[src/rtl/serial_row_loader.sv]
// Row framing after the serial-to-parallel shifter: counts data_size bit strobes,
// captures the completed word into a one-entry buffer and hands it off with a row address.
module serial_row_loader #(
    parameter int unsigned data_size = 64,
    parameter int unsigned num_rows  = 64,
    localparam int unsigned BW = (data_size > 1) ? $clog2(data_size) : 1,
    localparam int unsigned AW = (num_rows > 1) ? $clog2(num_rows) : 1
) (
    input  logic                 CLK,
    input  logic                 RST,
    input  logic                 EN,
    input  logic [data_size-1:0] DATA,
    input  logic                 CLEAR,
    input  logic                 ROW_READY,
    output logic [data_size-1:0] ROW_DATA,
    output logic [AW-1:0]        ROW_ADDR,
    output logic                 ROW_VALID,
    output logic                 FRAME_DONE,
    output logic                 OVERFLOW
);

    typedef enum logic {
        S_EMPTY = 1'b0,
        S_FULL  = 1'b1
    } state_e;

    localparam logic [BW-1:0] LAST_BIT = BW'(data_size - 1);
    localparam logic [AW-1:0] LAST_ROW = AW'(num_rows - 1);

    state_e               state_q, state_d;
    logic [BW-1:0]        bit_cnt_q, bit_cnt_d;
    logic [AW-1:0]        row_cnt_q, row_cnt_d;
    logic                 cap_pend_q, cap_pend_d;
    logic [data_size-1:0] row_data_q, row_data_d;
    logic [AW-1:0]        row_addr_q, row_addr_d;
    logic                 frame_done_q, frame_done_d;
    logic                 overflow_q, overflow_d;
    logic                 handshake;
    logic                 store;

    // State register; ROW_DATA lives here too so reset clears it.
    always_ff @(posedge CLK or posedge RST) begin
        if (RST) begin
            state_q      <= S_EMPTY;
            bit_cnt_q    <= '0;
            row_cnt_q    <= '0;
            cap_pend_q   <= 1'b0;
            row_data_q   <= '0;
            row_addr_q   <= '0;
            frame_done_q <= 1'b0;
            overflow_q   <= 1'b0;
        end else begin
            state_q      <= state_d;
            bit_cnt_q    <= bit_cnt_d;
            row_cnt_q    <= row_cnt_d;
            cap_pend_q   <= cap_pend_d;
            row_data_q   <= row_data_d;
            row_addr_q   <= row_addr_d;
            frame_done_q <= frame_done_d;
            overflow_q   <= overflow_d;
        end
    end

    // Next-state: bit counting, delayed capture, buffer FSM and handoff flags.
    always_comb begin
        state_d      = state_q;
        bit_cnt_d    = bit_cnt_q;
        row_cnt_d    = row_cnt_q;
        cap_pend_d   = cap_pend_q;
        row_data_d   = row_data_q;
        row_addr_d   = row_addr_q;
        frame_done_d = 1'b0;
        overflow_d   = overflow_q;

        handshake = (state_q == S_FULL) && ROW_READY;
        store     = cap_pend_q && ((state_q == S_EMPTY) || handshake);

        if (CLEAR) begin
            state_d    = S_EMPTY;
            bit_cnt_d  = '0;
            row_cnt_d  = '0;
            cap_pend_d = 1'b0;
            row_addr_d = '0;
            overflow_d = 1'b0;
        end else begin
            // DATA holds the complete row only in the cycle after the last strobe.
            if (cap_pend_q) begin
                cap_pend_d = 1'b0;
                row_cnt_d  = (row_cnt_q == LAST_ROW) ? '0 : row_cnt_q + AW'(1);
                if (store) begin
                    row_data_d = DATA;
                    row_addr_d = row_cnt_q;
                end else begin
                    overflow_d = 1'b1;
                end
            end

            if (EN) begin
                if (bit_cnt_q == LAST_BIT) begin
                    bit_cnt_d  = '0;
                    cap_pend_d = 1'b1;
                end else begin
                    bit_cnt_d = bit_cnt_q + BW'(1);
                end
            end

            if (store) begin
                state_d = S_FULL;
            end else if (handshake) begin
                state_d = S_EMPTY;
            end

            if (handshake && (row_addr_q == LAST_ROW)) begin
                frame_done_d = 1'b1;
            end
        end
    end

    assign ROW_DATA   = row_data_q;
    assign ROW_ADDR   = row_addr_q;
    assign ROW_VALID  = (state_q == S_FULL);
    assign FRAME_DONE = frame_done_q;
    assign OVERFLOW   = overflow_q;

endmodule

[config.mk]
export PLATFORM = asap7
export DESIGN_NAME = serial_row_loader
export DESIGN_NICKNAME = d
export VERILOG_FILES = /design/src/rtl/serial_row_loader.sv
export SDC_FILE = /design/constraint.sdc
export NUM_CORES = 1
export LEC_CHECK = 0
export ABC_AREA = 1
export ABC_CLOCK_PERIOD_IN_PS = 220
export CORE_UTILIZATION = 60
export CORNER = BC
export DETAILED_ROUTE_END_ITERATION = 8
export DONT_BUFFER_PORTS = 1
export HOLD_SLACK_MARGIN = 8.0
export PLACE_DENSITY = 0.85
export SLEW_MARGIN = 10
export SYNTH_ARGS = -nofsm -noshare
export SYNTH_HDL_FRONTEND = slang
export SYNTH_SLANG_ARGS = --single-unit
[constraint.sdc]
# times in ps, capacitances in fF
create_clock -name CLK -period 220 [get_ports CLK]
set_input_delay 55 -clock CLK [delete_from_list [all_inputs] [get_ports CLK]]
set_output_delay 55 -clock CLK [all_outputs]
set_load 1 [all_outputs]
==> results.json, run 1 <==
{
  "ys_warn_count": 1,
  "m2_length_um": 331,
  "wire_per_inst_um": 1.64,
  "cts.sinks": 86,
  "ys_seq_area_frac": 0.535,
  "crit_type": "reg2reg",
  "drive_gt1_frac": 0.167,
  "tightest_slew_ps": 143,
  "p_clk_frac": 0.421,
  "cts_resized": 0,
  "vias_per_cell": 5.75,
  "nFillCells": 463,
  "comb_power_share": 0.137,
  "grt_usage": 0.0945,
  "cts_setup_buffers": 0,
  "drv_cap": 0,
  "postCtsHoldBufs": 65,
  "swShare": 0.334,
  "path_max_fanout": 52,
  "cp-start-kind": "flop",
  "die_w_um": 12.1,
  "clock_skew_ps": 3.97,
  "initial_utilization": 0.608,
  "drtIter0Drc": 140,
  "powerDensity_mw_per_mm2": 11200,
  "first_global_vias": 3848,
  "place.gp.congestion": 0.529,
  "rsz0062_at_grt": "false",
  "cts_max_path_buffers": 2,
  "switchingPower_mw": 0.269,
  "power_mw": 0.805,
  "ys_types": 20,
  "cts_tree": "built",
  "antenna_cells": 0,
  "crit_family": "buffers and inverters",
  "core_area_sq_um": 100,
  "portBuffers": 0,
  "synth_cells": 449,
  "area_delta_synth_final_pct": 18.2,
  "cts_inserted_buffers": 9,
  "m3_length_um": 555,
  "finalHoldViolCount": 0,
  "path_cells": "INVx2, OAI21x1, INVx2, NAND2x2, BUFx6f, NAND2x1, OAI21x1",
  "grt_max_degree": 87,
  "utilization": 0.718,
  "final_nets": 668,
  "syn_area_sq_um": 61.0,
  "grt_pass1_wl_mm": 1.78,
  "layout_min_cycle_time_ps": 194,
  "wl_m4_um": 135,
  "seq_power_share": 0.442,
  "gr-total-overflow": 0,
  "clock_latency_ps": 47,
  "status": "finished, final reports clean",
  "clock.fmax_mhz": 5150,
  "die_area_sq_um": 146,
  "crit_buf_inv": 3,
  "p_leak_nw": 29.5,
  "placed_area_sq_um": 65.7,
  "vias": 3896,
  "root_buffer": "BUFx2",
  "whs_ps": 11.6,
  "io-pin-count": 142,
  "die_y_um": 12.1,
  "timing.hold.worst.class": "in2async",
  "synth-seq-cells": 86,
  "critical-path-max-stage-delay_ps": 56,
  "drc": 0,
  "ant_nets": 0,
  "intPower_mw": 0.536,
  "dp_hpwl_um": 804,
  "first_pass_iters": 3,
  "htreeDepth": 3,
  "totalWireLength_mm": 1.11,
  "vdd_drop_max_mv": 4.50,
  "stdcell_area_sq_um": 72.1,
  "slowest_stage": "DFFASRHQNx1",
  "rows": 37,
  "path_clk_slew_ps": 28,
  "finalSetupTns_ps": 0,
  "endpoint_kind": "flop",
  "setup_violations": 0,
  "required_ps": 262,
  "maxSlewHeadroom": 0.554,
  "finalCritPeriodShare": 0.883,
  "syn_avg_cell_area_sq_um": 0.136,
  "critPathArrivalTime_ps": 236,
  "slew_violations": 0
}
[worst paths after layout]
check,startpoint,end,slack (ps),cells past startpoint
max,cap_pend_q,ROW_DATA[46],26,7
min,RST,ROW_DATA[0],12,2
max reg2reg,cap_pend_q,ROW_DATA[46],26,7
min reg2reg,row_cnt_q[3],ROW_ADDR[3],39,1
min in group CLK,DATA[31],ROW_DATA[31],14,3
max in group asynchronous,RST,OVERFLOW,161,2
[placed cells by master, fill, tap and decap left out, types with 2 or more instances in the layout]
cell type    count
NOR3x1           2
NAND2x1         73
BUFx8            4
DFFASRHQNx1     86
OR2x2            3
INVx1          145
NOR2x1          24
BUFx6f           4
BUFx2           76
AO21x1           4
TIEHIx1         86
OA21x2           4
OAI22x1          6
AND2x2           2
INVx2            4
AND3x1           3
OAI21x1         72
[metrics by stage]
stage | setup WS [ps] | std cells
global route | 17.0 | 678
global placement | 42.1 | 596
floorplan | 8.70 | 534
finish | 25.8 | 678
detailed placement | 37.9 | 596
CTS | 32.8 | 677
[layer usage]
metal,share of wire,up-vias,track usage
M1,-,1497,-
M2,0.30,2010,0.187
M3,0.50,287,0.193
M4,0.12,102,0.0389
M5,0.079,0,0.0484
M6,0,0,0
M7,0,-,0
[state kept, by name (all words and copies together) (netlist names)]
name	cells
ROW_ADDR	6
cap_pend_q	1
ROW_DATA	64
FRAME_DONE	1
OVERFLOW	1
ROW_VALID	1
row_cnt_q	6
bit_cnt_q	6
[synthesized netlist by cell type]
cell,count,share of area
OAI22x1,6,0.014
INVx1,146,0.10
AND3x1,3,0.0043
OAI21x1,72,0.14
BUFx6f,7,0.017
NOR3x1,2,0.0053
BUFx3,9,0.013
AOI21x1,1,0.0019
OR2x2,3,0.0043
NAND2x2,1,0.0024
AND4x1,1,0.0017
AO21x1,4,0.0057
INVx2,3,0.0029
NAND2x1,73,0.10
AND2x2,2,0.0029
TIEHIx1,1,0.00072
OA21x2,4,0.0067
DFFASRHQNx1,86,0.53
BUFx2,1,0.0012
NOR2x1,24,0.034
[area by class of cell]
cell class              instances  area [sq um]  share of cell area
inverters                     149          6.58              0.0912
tie cells                      86          3.76              0.0522
repair buffers                 71          5.48              0.0761
clock buffers                  14          1.43              0.0198
flip-flops and latches         86          32.6               0.452
multi-input cells             196          19.9               0.276
clock inverters                 2         0.160             0.00223
well taps                      74          2.16              0.0299
[kinds of logic after synthesis]
logic type      share of synthesized area
compound gates                      0.166
buf+inv                             0.138
flops                               0.535
other cells                      0.000717
simple gates                        0.160
[power by group through the flow]
stage	combinational, mW	sequential, mW	clock, mW
floorplan	0.0764	0.366	0
global placement	0.0808	0.367	0
detailed placement	0.0820	0.367	0
CTS	0.110	0.355	0.343
global route	0.118	0.356	0.359
finish	0.111	0.355	0.339
Power figures use the tool's default switching activity.
==> run 2, diff against run 1 <==
--- a/config.mk
+++ b/config.mk
@@ -5,7 +5,6 @@
 export SDC_FILE = /design/constraint.sdc
 export NUM_CORES = 1
 export LEC_CHECK = 0
-export ABC_AREA = 1
 export ABC_CLOCK_PERIOD_IN_PS = 220
 export CORE_UTILIZATION = 60
 export CORNER = BC
==> constraint.sdc (replaced) <==
# times in ps, capacitances in fF
create_clock -name CLK -period 220 [get_ports CLK]
set_input_delay 66 -clock CLK [delete_from_list [all_inputs] [get_ports CLK]]
set_output_delay 66 -clock CLK [all_outputs]
set_load 1 [all_outputs]
==> run 2 against run 1 <==
Compared with the run above: synthesized area decreased by 8.4%; sequential power grew 46%; sequential share of layout area up 7.3 points; clock power shrank 6.5%; combinational power decreased by 6%; count of clock-buffer cells in the layout shrank 2; register-to-register slack worse by 6 ps; largest cell class unchanged; largest power group unchanged.
==> results.json, run 2 <==
{
  "die_area_sq_um": 136,
  "syn_avg_cell_area_sq_um": 0.157,
  "synth_top_area_frac": 0.584,
  "initial_utilization": 0.615,
  "wire_per_inst_um": 1.90,
  "rows": 35,
  "largest_register_ff_count": 64,
  "totalWireLength_um": 993,
  "r2r-end": "ROW_DATA[45]",
  "required_ps": 255,
  "synth_ff_type": "DFFASRHQNx1",
  "cts_inserted_buffers": 9,
  "status": "finished, final reports clean",
  "die_y_um": 11.6,
  "reg2regPathDepth": 5,
  "placed_cells": 506,
  "cts_max_path_buffers": 2,
  "timing.hold.worst.class": "in2async",
  "m3_length_um": 461,
  "path_max_fanout": 17,
  "yosysMostFrequentCell": "DFFASRHQNx1",
  "path_clk_slew_ps": 32,
  "p_leak_nw": 30.2,
  "maxSlewHeadroom": 0.737,
  "critical_path_depth": 5,
  "clock.fmax_mhz": 5000,
  "drtIter0Drc": 76,
  "ys_seq_area_frac": 0.584,
  "finalCritPeriodShare": 0.908,
  "syn_area_sq_um": 55.9,
  "gr-total-overflow": 0,
  "synth-seq-cells": 86,
  "drc": 0,
  "cp-start-kind": "flop",
  "final_cells": 523,
  "ys_async_sr_fraction": 1.00,
  "cts.sinks": 86,
  "fin_ws_ps": 20.2,
  "tightest_slew_ps": 84.2,
  "slew_violations": 0,
  "finalHoldViolCount": 0,
  "ys_warn_count": 1,
  "crit_buf_inv": 1,
  "m2_length_um": 312,
  "synth_cells": 357,
  "root_buffer": "BUFx2",
  "cts_tree": "built",
  "htreeDepth": 3,
  "powerDensity_mw_per_mm2": 15100,
  "ant_nets": 0,
  "grt_pass1_wl_mm": 1.56,
  "place.gp.congestion": 0.557,
  "drv_cap": 0,
  "io-pin-count": 142,
  "core_area_sq_um": 90.8,
  "area_delta_synth_final_pct": 11.1,
  "ys_top_cells_by_count": "DFFASRHQNx1, INVx1, NAND2x1",
  "cts_setup_buffers": 0,
  "final_nets": 517,
  "endpoint_kind": "flop",
  "first_global_vias": 3186,
  "layout_min_cycle_time_ps": 200,
  "setup_violations": 0,
  "vdd_drop_max_mv": 4.21,
  "finalSetupTns_ps": 0,
  "slowest_stage": "DFFASRHQNx1",
  "critical-path-max-stage-delay_ps": 56,
  "synth.area.top_cells": "DFFASRHQNx1, OA21x2, NAND2x1",
  "clock_skew_ps": 4.77,
  "wl_m4_um": 122,
  "post-place-ws_ps": 19.9,
  "clock_latency_ps": 48,
  "reg2reg_from": "ROW_VALID",
  "r2r_slack_ps": 20,
  "rsz0062_at_grt": "false",
  "vias": 3362,
  "vias_per_cell": 6.43,
  "whs_ps": 15.2,
  "path_cells": "NOR2x2, OR3x4, BUFx3, NAND2x1, OA21x2",
  "critPathLaunch": "ROW_VALID",
  "die_w_um": 11.6,
  "grt_max_degree": 48,
  "ys_types": 23,
  "crit_family": "simple AND/OR/NAND/NOR gates",
  "synth_largest_area_cell": "DFFASRHQNx1",
  "portBuffers": 0,
  "cts_resized": 0,
  "drive_gt1_frac": 0.238,
  "layout_common_cells": "DFFASRHQNx1, TIEHIx1, INVx1, NAND2x1, OA21x2",
  "antenna_cells": 0,
  "first_pass_iters": 3,
  "grt_usage": 0.0892,
  "crit_type": "reg2reg",
  "dp_hpwl_um": 756,
  "critPathArrivalTime_ps": 235
}
-- run 2: cell types whose count changed in the layout (fill, tap and decap cells not counted), moves of 4 or more --
cell,delta
BUFx2,-64
NAND2x1,-7
OA21x2,+61
AO21x1,-4
INVx1,-68
NOR2x1,-23
OAI21x1,-67
OR3x1,+6
BUFx8,-4
BUFx3,+4
XOR2x2,+5
-- run 2: power breakdown --
| group | internal [mW] | switching [mW] | leakage (nW) |
|---|---|---|---|
| Combinational | 0.0462 | 0.0582 | 18.9 |
| Sequential | 0.496 | 0.0225 | 10.4 |
| Clock | 0.111 | 0.206 | 0.984 |
-- run 2: area by class of cell --
type,count,area [sq um]
Tap cell,70,2.04
Sequential cell,86,32.6
Clock inverter,4,0.365
Timing Repair Buffer,12,1.39
Inverter,78,3.43
Clock buffer,12,1.04
Tie cell,86,3.76
Fill cell,449,28.8
Multi-Input combinational cell,175,17.5
-- run 2: kinds of logic after synthesis --
group                  share of synthesized area
buffers and inverters                      0.104
AND/OR/NAND/NOR                            0.148
flip-flops                                 0.584
AO/OA/AOI/OAI                              0.147
XOR/XNOR                                  0.0172
other                                   0.000783
-- run 2: layer usage --
| layer | global-route usage | up-vias |
|---|---|---|
| M6 | 0 | 0 |
| M5 | 0.0563 | 2 |
| M2 | 0.189 | 1816 |
| M4 | 0.0346 | 102 |
| M3 | 0.166 | 261 |
| M1 | - | 1181 |
| M7 | 0 | - |
-- run 2: worst register-to-register path, delay by kind of cell, from the launching register on --
family                 cells  stage delay, ps
AND/OR/NAND/NOR            3              78
flip-flops                 1              56
buffers and inverters      1              36
AO/OA/AOI/OAI              1              17
-- run 2: worst max path at each step --
stage | endpoint | slack [ps]
2_1_floorplan | ROW_DATA[20] | 47
3_3_place_gp | ROW_DATA[48] | 22
3_5_place_dp | ROW_DATA[48] | 20
4_1_cts | ROW_DATA[45] | 21
5_1_grt | ROW_DATA[45] | 14
6_report | ROW_DATA[45] | 20
-- run 2: repair_timing --
item                                    in CTS  in global routing
endpoints found under the hold margin        1                  0
hold buffers                                 1                  0
endpoints found under the setup margin       0                  0
-- run 2: metrics by stage --
step / power, mW / util / area [sq um]
after global routing: 0.969 / 0.683 / 62.1
final: 0.941 / 0.683 / 62.1
after CTS: 0.943 / 0.683 / 62.1
after detailed placement: 0.637 / 0.667 / 60.6
after global placement: 0.635 / 0.667 / 60.6
after floorplan: 0.625 / - / 59.6
==> run 3, diff against run 2 <==
--- a/config.mk
+++ b/config.mk
@@ -11,7 +11,7 @@
 export DETAILED_ROUTE_END_ITERATION = 8
 export DONT_BUFFER_PORTS = 1
 export HOLD_SLACK_MARGIN = 8.0
-export PLACE_DENSITY = 0.85
+export PLACE_DENSITY = 0.75
 export SLEW_MARGIN = 10
 export SYNTH_ARGS = -nofsm -noshare
 export SYNTH_HDL_FRONTEND = slang
==> run 3 against run 2 <==
Compared with the run above: largest power group unchanged; sequential power about the same; sequential cell count unchanged; clock power down 16%; critical path depth unchanged; first-iteration DRC count up 57%; combinational power about the same; setup slack worse by 0.77 ps; total power down 5.5%; die area unchanged; wire length down 3.9%; global-route usage down 0.13 points; critical endpoint is now ROW_DATA[49]; design area down 0.87%.
==> results.json, run 3 (synthesized netlist as in run 2, its figures left out) <==
{
  "utilization": 0.678,
  "setup_violations": 0,
  "first_global_vias": 3160,
  "htreeDepth": 3,
  "clock_latency_ps": 48,
  "finalHoldViolCount": 0,
  "die_y_um": 11.6,
  "finalCritPeriodShare": 0.912,
  "p_leak_nw": 29.6,
  "totalWireLength_um": 954,
  "layout_min_cycle_time_ps": 201,
  "core_area_sq_um": 90.8,
  "first_pass_iters": 2,
  "finalSetupTns_ps": 0,
  "die_w_um": 11.6,
  "required_ps": 253,
  "drtIter0Drc": 119,
  "reg2regPathDepth": 5,
  "m3_length_um": 404,
  "portBuffers": 0,
  "cts_tree": "built",
  "tightest_slew_ps": 86.9,
  "status": "finished, final reports clean",
  "layout_common_cells": "DFFASRHQNx1, TIEHIx1, INVx1, NAND2x1, OA21x2",
  "slew_violations": 0,
  "initial_utilization": 0.615,
  "rows": 35,
  "r2r_slack_ps": 19,
  "drive_gt1_frac": 0.233,
  "gr-total-overflow": 0,
  "vias": 3291,
  "rsz0062_at_grt": "false",
  "io-pin-count": 142,
  "maxSlewHeadroom": 0.729,
  "vdd_drop_max_mv": 4.02,
  "grt_max_degree": 44,
  "crit_type": "reg2reg",
  "cts_resized": 0,
  "cts_inserted_buffers": 9,
  "clock.fmax_mhz": 4990,
  "cts_setup_buffers": 0,
  "multiInputGateArea_sq_um": 17.5,
  "area_delta_synth_final_pct": 10.2,
  "regArea_sq_um": 32.6,
  "grt_pass1_wl_mm": 1.53,
  "path_clk_slew_ps": 30,
  "timing.hold.worst.class": "in2async",
  "critPathLaunch": "ROW_VALID",
  "nFillCells": 488,
  "cts_max_path_buffers": 2,
  "vias_per_cell": 6.33,
  "wl_m4_um": 123,
  "wire_per_inst_um": 1.83,
  "drc": 0,
  "dp_hpwl_um": 730,
  "die_area_sq_um": 136,
  "drv_cap": 0,
  "clock_skew_ps": 5.16,
  "path_max_fanout": 30,
  "ant_nets": 0,
  "place.gp.congestion": 0.544,
  "cts.sinks": 86,
  "powerDensity_mw_per_mm2": 14400,
  "root_buffer": "BUFx2",
  "largest_register_ff_count": 64,
  "antenna_cells": 0,
  "critPathArrivalTime_ps": 234,
  "reg2reg_from": "ROW_VALID",
  "grt_usage": 0.0879,
  "cp-start-kind": "flop",
  "m2_length_um": 322,
  "endpoint_kind": "flop",
  "final_nets": 515
}
## run 3: cell count changes in the layout (fill, tap and decap cells not counted)
cell / previous run / this run
BUFx3: 5 / 4
INVx5: 2 / 0
BUFx12: 1 / 0
INVx4: 1 / 0
INVx3: 1 / 4
BUFx6f: 6 / 5
## run 3: final cells by class
cell class | instances | area share
clock inverters | 4 | 0.00474
tie cells | 86 | 0.0611
flip-flops and latches | 86 | 0.530
multi-input cells | 175 | 0.284
inverters | 78 | 0.0557
clock buffers | 11 | 0.0130
repair buffers | 10 | 0.0187
well taps | 70 | 0.0332
## run 3: worst max-delay path, cell delays in order (launching register included)
cell and delay (ps):
DFFASRHQNx1 55, NOR2x2 15, OR3x4 49, BUFx6f 29, NAND2x1 13, OA21x2 17
## run 3: where the power goes
part	switching (mW)	total (mW)	internal [mW]
Clock	0.190	0.267	0.0763
Combinational	0.0576	0.103	0.0458
Sequential	0.0221	0.518	0.496
Total	0.270	0.888	0.618
## run 3: final timing paths
kind	endpoint
min in group CLK	ROW_DATA[62]
max in group asynchronous	ROW_DATA[53]
hold / removal	ROW_DATA[31]
hold reg to reg	ROW_ADDR[5]
setup reg to reg	ROW_DATA[49]
setup / recovery	ROW_DATA[49]
## run 3: per-stage QoR
step / cell area [sq um] / worst slack [ps] / power [mW] / instances / hold WS [ps]
global route: 61.5 / 13.9 / 0.917 / 520 / 11.5
detailed placement: 60.4 / 18.4 / 0.636 / 504 / 38.8
global placement: 60.4 / 19.5 / 0.635 / 504 / 39.2
finish: 61.5 / 19.4 / 0.888 / 520 / 13.3
CTS: 61.5 / 22.6 / 0.892 / 520 / 13.8
floorplan: 59.6 / 47.0 / 0.625 / 442 / 37.4
## run 3: metal layers
layer,part of all wire,GRT usage
M4,0.13,0.0390
M6,0,0
M3,0.42,0.151
M5,0.11,0.0627
M2,0.34,0.191
M7,0,0
## run 3: repair_timing
action                                  CTS  global route
hold buffers                              1             0
endpoints found under the hold margin     1             0
endpoints found under the setup margin    0             0
